[config.mk]
export PLATFORM = ihp-sg13g2
export DESIGN_NAME = demux_1to8_reg
export DESIGN_NICKNAME = d
export VERILOG_FILES = /design/src/rtl/demux_pkg.sv /design/src/rtl/demux_ch_slot.sv /design/src/rtl/demux_1to8_reg.sv
export SDC_FILE = /design/constraint.sdc
export NUM_CORES = 1
export LEC_CHECK = 0
export ABC_AREA = 1
export BUFFER_PORTS_ARGS = -buffer_cell sg13g2_buf_4
export CAP_MARGIN = 5
export CELL_PAD_IN_SITES_DETAIL_PLACEMENT = 0
export CELL_PAD_IN_SITES_GLOBAL_PLACEMENT = 1
export CORE_ASPECT_RATIO = 1.25
export CORE_UTILIZATION = 46
export CTS_BUF_LIST = sg13g2_buf_4 sg13g2_buf_8
export DETAILED_ROUTE_END_ITERATION = 10
export PLACE_DENSITY_LB_ADDON = 0.1
export SYNTH_ARGS = -nofsm -noshare
export SYNTH_HDL_FRONTEND = slang
export SYNTH_HIERARCHICAL = 1
export SYNTH_SLANG_ARGS = --single-unit
[constraint.sdc]
create_clock -name clk -period 1.7 [get_ports clk]
set_input_delay 0 -clock clk [delete_from_list [all_inputs] [get_ports clk]]
set_output_delay 0 -clock clk [all_outputs]
set_load 0.05 [all_outputs]
[src/rtl/demux_pkg.sv]
// Shared widths, beat/select types and slot state encoding for the registered 1:N demux.
package demux_pkg;

  localparam int DATA_W = 8;
  localparam int NUM_CH = 8;
  localparam int SEL_W  = $clog2(NUM_CH);

  typedef logic [DATA_W-1:0] data_t;
  typedef logic [SEL_W-1:0]  sel_t;

  typedef enum logic {
    SLOT_EMPTY = 1'b0,
    SLOT_FULL  = 1'b1
  } slot_state_t;

endpackage

[src/rtl/demux_ch_slot.sv]
// One output channel: a single-entry data register plus its EMPTY/FULL valid state.
module demux_ch_slot
  import demux_pkg::*;
#(
  parameter int DW = DATA_W
) (
  input  logic          clk,
  input  logic          rst,
  input  logic          fill,
  input  logic          drain_rdy,
  input  logic [DW-1:0] din,
  output logic          valid,
  output logic [DW-1:0] dout
);

  slot_state_t state;

  // A drain in the same cycle as a fill keeps the slot full with the new beat.
  always_ff @(posedge clk) begin
    if (rst) begin
      state <= SLOT_EMPTY;
      dout  <= '0;
    end else begin
      if (fill)
        dout <= din;
      case (state)
        SLOT_EMPTY: if (fill) state <= SLOT_FULL;
        SLOT_FULL:  if (drain_rdy && !fill) state <= SLOT_EMPTY;
        default:    state <= SLOT_EMPTY;
      endcase
    end
  end

  assign valid = (state == SLOT_FULL);

endmodule

[src/rtl/demux_1to8_reg.sv]
// Registered 1:N demultiplexer with per-channel one-entry slots.
// Optional round-robin destination mode is enabled by defining DEMUX_AUTOSEL_EN.
module demux_1to8_reg #(
  parameter  int DATA_W = demux_pkg::DATA_W,
  parameter  int NUM_CH = demux_pkg::NUM_CH,
  localparam int SEL_W  = $clog2(NUM_CH)
) (
  input  logic                     clk,
  input  logic                     rst,
  input  logic                     in_valid,
  output logic                     in_ready,
  input  logic [DATA_W-1:0]        in_data,
  input  logic [SEL_W-1:0]         sel,
  output logic [NUM_CH-1:0]        out_valid,
  input  logic [NUM_CH-1:0]        out_ready,
  output logic [NUM_CH*DATA_W-1:0] out_data
`ifdef DEMUX_AUTOSEL_EN
  ,
  input  logic                     auto_sel
`endif
);

  logic [SEL_W-1:0]  dest;
  logic              accept;
  logic [NUM_CH-1:0] fill;

`ifdef DEMUX_AUTOSEL_EN
  logic [SEL_W-1:0] rr_cnt;

  // NUM_CH is a power of two, so the natural SEL_W-bit overflow is the wrap to 0.
  always_ff @(posedge clk) begin
    if (rst)
      rr_cnt <= '0;
    else if (accept && auto_sel)
      rr_cnt <= rr_cnt + 1'b1;
  end

  assign dest = auto_sel ? rr_cnt : sel;
`else
  assign dest = sel;
`endif

  // Ready only looks at the addressed slot, so a stalled channel never blocks the others.
  assign in_ready = ~out_valid[dest] | out_ready[dest];
  assign accept   = in_valid & in_ready;

  for (genvar k = 0; k < NUM_CH; k++) begin : g_ch
    assign fill[k] = accept && (dest == SEL_W'(k));

    demux_ch_slot #(
      .DW(DATA_W)
    ) u_slot (
      .clk      (clk),
      .rst      (rst),
      .fill     (fill[k]),
      .drain_rdy(out_ready[k]),
      .din      (in_data),
      .valid    (out_valid[k]),
      .dout     (out_data[k*DATA_W +: DATA_W])
    );
  end

endmodule

==> flow_summary.ini, run 1 <==
[placed_design]
dpl_cell_area_sq_um = 9000
pre_cts_ws_ns = 0.156
numPortBuffers = 94
place_hpwl_mm = 11.1
gp_congestion = 0.506
dp.cells = 545

[logic_synthesis]
ys_seq_area_share_pct = 47.9
ys_seq_elements = 72
ys.flop_type = dfrbpq_1
yosysUniqueCellTypes = 19
synth_top_cell_by_area = dfrbpq_1
avgSynthCellArea_sq_um = 20.1
synthTopCellsByCount = nor2_2 (131), dfrbpq_1 (72), nor3_2 (65)
synth.most_common_cell = nor2_2
syn_inst = 367
yosysWarnings = 11
synth_top_area_share_pct = 47.9
synth_area_leaders = dfrbpq_1 (48%), nor2_2 (19%), nor3_2 (14%), buf_16 (4.9%), inv_16 (3.7%)
syn_area_sq_um = 7360

[clock_network]
cts_tree = built
clock_path_buffers = 2
htreeDepth = 4
clock_sink_count = 72
clk_latency_ns = 0.23
clockRootBuffer = buf_8
numCtsBuffers = 17
cts_resized = 0
cts.clk_slew.worst_paths_ns = 0.03
postCtsSetupBuffers = 0

[setup_path]
crit_arrival_ns = 1.64
rr_startpoint = g_ch[7].u_slot/valid
cp-start-kind = input port
cp_max_fo = 8
end_kind = flop
r2r_setup_slack_ns = 0.16
worstPathRequired_ns = 1.80
critical_path_class = in -> reg
r2r_cells = 11
crit_start = out_ready[3]
rr_endpoint = g_ch[7].u_slot/dout[5]

[sta]
relSlewSlack_pct = 89.9
worst_pin_slew_ns = 0.254
tns_ns = 0
setup_viol = 0
timing.fmax_mhz = 648
drv_fanout = 1
fin_worst_skew_ns = 0.00292
drv_slew = 0
period_needed_ns = 1.54
timing.final.ws_setup_ns = 0.156
rsz0062_at_grt = no
fin_crit_sh_pct = 90.8
hold_viol_final = 0

[detailed_routing]
drt_pass1_iterations = 4
routed_wl_mm = 14.4
routedWlPerCell_um = 24.8
highest_layer = Metal4
wl_metal4_um = 156
vias = 2870
dr_wl_metal3_mm = 6.52
drc = 0
wirelength_metal2_mm = 7.69
avgViaCountPerCell = 4.96
drt-initial-drc-count = 99
detail-route-antenna-nets = 0

[floorplanning]
die_h_um = 176
initial_core_util_pct = 46.7
io_pins = 95
fp-row-count = 37
die_area_sq_um = 26100
n_tap_cell = 0
die_x_um = 148
core_sq_um = 15800

[cells_and_area]
fillers = 837
fin_area_sq_um = 9590
instances_no_fill = 579
area_growth_pct = 30.3
postLayoutCoreUtil_pct = 60.8
diodes = 0
drive_gt1_share_pct = 57.0
final_nets = 595

[global_routing]
grt_overflow = 0
grt_use_total_pct = 7.83
grt_pass1_wl_mm = 22.2
grt_pass1_vias = 3248
grt_max_degree = 17
antenna_found_initial = 0

[flow_run]
drv_cap = 0

[min_path]
hold_path_class = in -> reg
min_from = in_data[0]
hold_end = g_ch[6].u_slot/dout[0]
hold_path_depth = 3

[outcome]
status = finished, violations left
violations = fanout limit

[power_and_ir_drop]
powerDensity_nw_per_um2 = 419
vdd_drop_max_mv = 4.59
p_leak_nw = 456
## metrics by stage
stage          hold slack [ns]  power, mW
6_report                0.0249       4.02
5_1_grt                 0.0101       4.16
4_1_cts                0.00561       4.05
3_5_place_dp             0.177       2.82
3_3_place_gp             0.172       2.82
2_1_floorplan            0.113       2.67
## placed cells by master (no fill, tap or decap), drive strengths merged
cell type    count
buf            148
tiehi           72
a21oi           10
nand3            5
and2             1
dfrbpq          72
nor2b            4
a22oi            1
dlygate4sd3      9
nor2           134
nand2           22
inv             29
nor3            72
## metal layers
metal / vias to the layer above / track usage, %
Metal1: 1582 / -
Metal2: 1272 / 19.0
Metal3: 16 / 12.8
Metal4: 0 / 0.175
Metal5: - / 0
## kinds of logic (layout without fill, tap and decap cells)
family                 count (synthesis)  in the layout  share of synthesized area, %
and+or+nand+nor                      238            238                          38.4
buffers and inverters                 38            186                          11.5
DFF                                   72             72                          47.9
AOI/OAI and AO/OA                     11             11                          1.38
other                                  8             72                         0.788
## critical path, stage by stage
cell	delay (ns)
dlygate4sd3_1	0.36
buf_4	0.10
nand3_1	0.08
nand3_1	0.06
nor2_1	0.05
nand2_2	0.03
nand3_1	0.18
buf_1	0.15
nor3_1	0.11
buf_2	0.17
buf_2	0.20
nor2_2	0.07
nor3_2	0.08
## timing repair
| action | 4_1_cts | 5_1_grt |
|---|---|---|
| hold buffers | 9 | 0 |
| endpoints found under the hold margin | 9 | 0 |
| endpoints found under the setup margin | 0 | 0 |
## power by group
| part | internal [mW] | total (mW) | switching, mW |
|---|---|---|---|
| Sequential | 2.36 | 2.39 | 0.0256 |
| Clock | 0.740 | 1.21 | 0.470 |
| Combinational | 0.154 | 0.421 | 0.266 |
## registers in the layout, indices dropped and copies added, names as in the netlist
signal,cells
g_ch.u_slot/valid,8
g_ch.u_slot/dout,64
## how the worst max path moves through the flow
stage / endpoint / slack, ns / cells past startpoint
5_1_grt: g_ch[7].u_slot/dout[6] / 0.03 / 11
3_3_place_gp: g_ch[7].u_slot/dout[5] / 0.18 / 11
2_1_floorplan: g_ch[3].u_slot/dout[0] / 0.37 / 10
4_1_cts: g_ch[7].u_slot/dout[5] / 0.14 / 11
3_5_place_dp: g_ch[7].u_slot/dout[6] / 0.16 / 11
6_report: g_ch[7].u_slot/dout[5] / 0.16 / 13
## final cells by class
class | count | area [sq um] | area share (%)
sequential | 72 | 3530 | 36.8
multi-input combinational | 249 | 2930 | 30.6
timing repair buffer | 140 | 1810 | 18.9
tie | 72 | 523 | 5.45
clock buffer | 17 | 401 | 4.18
inverter | 21 | 354 | 3.69
clock inverter | 8 | 43.5 | 0.454
(Power assumes the default switching activity.)
==> run 2: changes to the inputs <==
Settings changed: CORE_UTILIZATION 46 to 45, CTS_BUF_LIST sg13g2_buf_4 sg13g2_buf_8 to sg13g2_buf_16.
==> run 2 against run 1 <==
The flow still finishes with violations (fanout limit). Sequential cell count unchanged. First-iteration DRC count grew 37%. Setup slack worse by 0.0082 ns. Final area grew 3.5%. Power up 21%. Die area increased by 1.7%. Register-to-register slack about the same. Highest routed layer unchanged.
==> flow_summary.ini, run 2 (synthesis gave the netlist of run 1 again) <==
[power_and_ir_drop]
clock_power_share_pct = 42.1
vdd_drop_max_mv = 11.0
sw_frac_of_total_pct = 18.1
powerDensity_nw_per_um2 = 489
p_leak_nw = 455
p_int_mw = 3.97
finalPower_mw = 4.85
pwr-share-comb_pct = 8.6
p_seq_share_pct = 49.3
p_sw_uw = 878

[cells_and_area]
multi_input_area_sq_um = 2930
fillers = 816
final_nets = 594
area_growth_pct = 34.8
regMostFlops = g_ch.u_slot/dout
regArea_sq_um = 3530
drive_gt1_share_pct = 57.3
largest_register_ffs = 64
final_common_cell = nor2_2
diodes = 0
layout_common_cells = nor2_2 (131), buf_4 (94), dfrbpq_1 (72), tiehi (72), nor3_2 (65)

[sta]
setup_viol = 0
fin_crit_sh_pct = 91.3
drv_slew = 0
hold_viol_final = 0
fin_worst_skew_ns = 0.00604
worst_pin_slew_ns = 0.279
drv_fanout = 1
relSlewSlack_pct = 88.9
tns_ns = 0
period_needed_ns = 1.55
timing.fmax_mhz = 644
rsz0062_at_grt = no

[detailed_routing]
routed_wl_mm = 14.3
drt-initial-drc-count = 136
drc = 0
avgViaCountPerCell = 4.90
vias = 2832
routedWlPerCell_um = 24.8
drt_pass1_iterations = 4
detail-route-antenna-nets = 0

[clock_network]
cts.clk_slew.worst_paths_ns = 0.02
postCtsSetupBuffers = 0
cts_hold_buf = 7
clk_latency_ns = 0.21
clockRootBuffer = buf_16
clock_sink_count = 72
cts_tree = built
numCtsBuffers = 17
cts_resized = 0
htreeDepth = 4
clock_path_buffers = 2

[setup_path]
crit_arrival_ns = 1.63
cp-start-kind = flop
critical_path_class = reg -> reg
r2r_cells = 10
worstPathRequired_ns = 1.78
end_kind = flop
cp_max_fo = 8

[global_routing]
antenna_found_initial = 0
grt_pass1_vias = 3172
grt_pass1_wl_mm = 22.0
grt_use_total_pct = 7.69
grt_max_degree = 17
grt_overflow = 0

[floorplanning]
core_sq_um = 15900
fp-row-count = 37
initial_core_util_pct = 46.3
die_h_um = 178
die_x_um = 149
n_tap_cell = 0
io_pins = 95
die_area_sq_um = 26600

[min_path]
hold_path_depth = 4
hold_path_class = in -> reg

[placed_design]
numPortBuffers = 94
place_hpwl_mm = 11.1
gp_congestion = 0.495

[outcome]
violations = fanout limit
status = finished, violations left

[flow_run]
drv_cap = 0
-- run 2: cell types whose count changed in the layout (fill, tap and decap cells not counted) --
cell	previous run	this run
buf_16	0	17
buf_2	10	12
buf_8	18	0
dlygate4sd3_1	9	7
-- run 2: final cells by class --
class,count,area share [%]
sequential,72,35.5
multi-input combinational,249,29.5
timing repair buffer,139,17.9
clock buffer,17,7.77
tie,72,5.26
inverter,21,3.56
clock inverter,8,0.439
-- run 2: worst paths after layout --
| path | startpoint | to | slack, ns |
|---|---|---|---|
| max | g_ch[7].u_slot/valid | g_ch[7].u_slot/dout[5] | 0.15 |
| min | out_ready[0] | g_ch[0].u_slot/valid | 0.01 |
| max reg2reg | g_ch[7].u_slot/valid | g_ch[7].u_slot/dout[5] | 0.15 |
| min reg2reg | g_ch[4].u_slot/dout[4] | g_ch[4].u_slot/dout[4] | 0.31 |
-- run 2: power by group through the flow --
stage	clock network, mW	logic, mW	registers (mW)
floorplan	0	0.182	2.49
global placement	0	0.408	2.41
detailed placement	0	0.411	2.41
CTS	2.08	0.423	2.39
global route	2.15	0.453	2.39
finish	2.04	0.418	2.39
-- run 2: routing by layer --
layer	up-vias	wire, um	track usage, %
Metal1	1576	-	-
Metal4	0	89	0.120
Metal2	1242	8180	19.4
Metal3	14	6070	12.0
Metal5	-	0	0
-- run 2: through the flow --
step	instance area (sq um)	worst slack [ns]	hold WS, ns	std cells	utilization, %
2_1_floorplan	7830	0.374	0.113	431	-
3_3_place_gp	9000	0.184	0.175	546	56.6
3_5_place_dp	9000	0.146	0.177	546	56.6
4_1_cts	9930	0.143	0.00605	578	62.4
5_1_grt	9930	0.00353	0.0197	578	62.4
6_report	9930	0.147	0.0130	578	62.4
-- run 2: worst max-delay path, stage by stage, from the launching register on --
cell      delay, ns
dfrbpq_1       0.18
nor2b_1        0.08
a21oi_1        0.08
nand2_1        0.08
nand2_2        0.04
nand3_1        0.24
nor3_1         0.13
buf_1          0.22
buf_2          0.22
nor2_2         0.07
nor3_2         0.08
==> run 3: changes to the inputs <==
Settings changed: CORE_UTILIZATION 45 to 43, SYNTH_HIERARCHICAL 1 to default.
==> run 3 against run 2 <==
The run still ends with fanout limit unresolved. First-iteration DRC count increased by 31%. Power is 0.35% higher. Clock power hardly changed. Highest routed layer is now Metal5. Register-to-register slack better by 0.05 ns.
==> flow_summary.ini, run 3 <==
[outcome]
status = finished, violations left
violations = fanout limit

[cells_and_area]
layout_common_cells = buf_4 (94), nand2_1 (72), nand2b_1 (72), dfrbpq_1 (72), tiehi (72)
drive_gt1_share_pct = 24.5
diodes = 0
final_nets = 649
regArea_sq_um = 3530
fillers = 823
area_growth_pct = 38.8
regMostFlops = g_ch.u_slot.dout
final_common_cell = buf_4
fin_area_sq_um = 9510
multi_input_area_sq_um = 2840
postLayoutCoreUtil_pct = 62.2
largest_register_ffs = 64

[logic_synthesis]
avgSynthCellArea_sq_um = 15.9
synth_top_area_share_pct = 51.5
yosysUniqueCellTypes = 19
syn_area_sq_um = 6850
ys_seq_elements = 72
ys_seq_area_share_pct = 51.5
yosysWarnings = 1
ys.flop_type = dfrbpq_1
synthTopCellsByCount = dfrbpq_1 (72), nand2_1 (72), nand2b_1 (72)
synth_area_leaders = dfrbpq_1 (52%), nand2b_1 (9.5%), nand3_1 (9.4%), nand2_1 (7.6%), nor2b_1 (5.6%)
synth_top_cell_by_area = dfrbpq_1
syn_inst = 432

[global_routing]
grt_use_total_pct = 8.00
grt_overflow = 0
antenna_found_initial = 0
grt_pass1_vias = 3355
grt_max_degree = 17
grt_pass1_wl_mm = 22.6

[placed_design]
numPortBuffers = 94
dpl_cell_area_sq_um = 8610
place_hpwl_mm = 11.4
gp_congestion = 0.501

[clock_network]
cts.clk_slew.worst_paths_ns = 0.02
clock_sink_count = 72
clock_path_buffers = 2
clockRootBuffer = buf_16
cts_tree = built
htreeDepth = 4
numCtsBuffers = 17
postCtsSetupBuffers = 0
clk_latency_ns = 0.21

[power_and_ir_drop]
clock_power_share_pct = 42.0
finalPower_mw = 4.87
vdd_drop_max_mv = 17.2
powerDensity_nw_per_um2 = 512
p_int_mw = 4.00
pwr-share-comb_pct = 9.0
p_sw_uw = 864
sw_frac_of_total_pct = 17.7
p_leak_nw = 431
p_seq_share_pct = 49.0

[flow_run]
drv_cap = 0

[min_path]
hold_path_class = in -> reg

[sta]
hold_ws_ns = 0.0204
hold_viol_final = 0
relSlewSlack_pct = 88.5
drv_slew = 0
fin_crit_sh_pct = 88.5
setup_viol = 0
period_needed_ns = 1.50
timing.fmax_mhz = 665
fin_worst_skew_ns = 0.00407
worst_pin_slew_ns = 0.289
rsz0062_at_grt = no
drv_fanout = 1
tns_ns = 0

[detailed_routing]
vias = 3186
drc = 0
drt_pass1_iterations = 4
routed_wl_mm = 14.7
avgViaCountPerCell = 5.03
drt-initial-drc-count = 178
routedWlPerCell_um = 23.3
detail-route-antenna-nets = 0

[floorplanning]
initial_core_util_pct = 44.8
core_sq_um = 15300
die_h_um = 176
die_area_sq_um = 26000
n_tap_cell = 0
fp-row-count = 36
io_pins = 95
die_x_um = 148

[setup_path]
crit_arrival_ns = 1.60
cp_max_fo = 4
cp-start-kind = flop
worstPathRequired_ns = 1.80
end_kind = flop
critical_path_class = reg -> reg
-- run 3: cell types whose count changed in the layout (fill, tap and decap cells not counted), moves of 10 or more --
cell	change
nor2b_2	+29
nor3_2	-65
nand2_1	+52
nand2b_1	+72
nor2_2	-129
nor2b_1	+38
buf_2	-10
nand3_1	+66
-- run 3: worst paths after layout --
kind                            cells past startpoint            startpoint  slack (ns)                    to
worst min-delay path                                3          out_ready[5]        0.02  g_ch[5].u_slot.valid
worst max register to register                      9  g_ch[7].u_slot.valid        0.20  g_ch[7].u_slot.valid
worst max-delay path                                9  g_ch[7].u_slot.valid        0.20  g_ch[7].u_slot.valid
worst min register to register                      2  g_ch[4].u_slot.valid        0.32  g_ch[4].u_slot.valid
-- run 3: critical path, stage by stage, from the launching register on --
cell and delay (ns):
dfrbpq_1 0.18, nor2b_1 0.08, a21oi_1 0.07, nand2_1 0.07
nand2_1 0.06, nand3_1 0.22, nor2b_2 0.16, nand2_2 0.08
a21oi_1 0.08, dlygate4sd3_1 0.38
-- run 3: cell type report --
type | instances | area share, %
Timing Repair Buffer | 136 | 18.1
Clock inverter | 8 | 0.458
Clock buffer | 17 | 8.11
Sequential cell | 72 | 37.1
Multi-Input combinational cell | 314 | 29.9
Tie cell | 72 | 5.50
Inverter | 14 | 0.878
-- run 3: power by group through the flow --
| stage | clock network [mW] | logic [mW] | registers [mW] |
|---|---|---|---|
| after floorplan | 0 | 0.219 | 2.48 |
| after global placement | 0 | 0.428 | 2.40 |
| after detailed placement | 0 | 0.430 | 2.40 |
| after CTS | 2.07 | 0.439 | 2.39 |
| after global routing | 2.15 | 0.473 | 2.39 |
| final | 2.04 | 0.438 | 2.39 |
-- run 3: cell families (layout without fill, tap and decap cells) --
logic type             Yosys count  after routing  synth area share [%]
buffers and inverters           45            175                  6.89
AOI/OAI and AO/OA               13             13                  1.75
other                            1             72                 0.106
and+or+nand+nor                301            301                  39.7
DFF                             72             72                  51.5
-- run 3: metal layers --
layer	vias to the layer above	wire length (um)	share of wire (%)	GRT usage, %
Metal4	2	140	0.95	0
Metal2	1409	7870	53	20.0
Metal3	22	6700	46	12.8
Metal1	1753	-	-	-
Metal5	-	8	0.054	0
-- run 3: per-stage QoR --
step | instances | setup slack [ns]
2_1_floorplan | 503 | 0.569
3_3_place_gp | 603 | 0.280
3_5_place_dp | 603 | 0.230
4_1_cts | 633 | 0.222
5_1_grt | 633 | 0.0959
6_report | 633 | 0.196
-- run 3: what timing repair did --
action | CTS | global route
gates resized for setup | 0 | 0
hold endpoints to repair | 4 | 0
hold buffers | 5 | 0
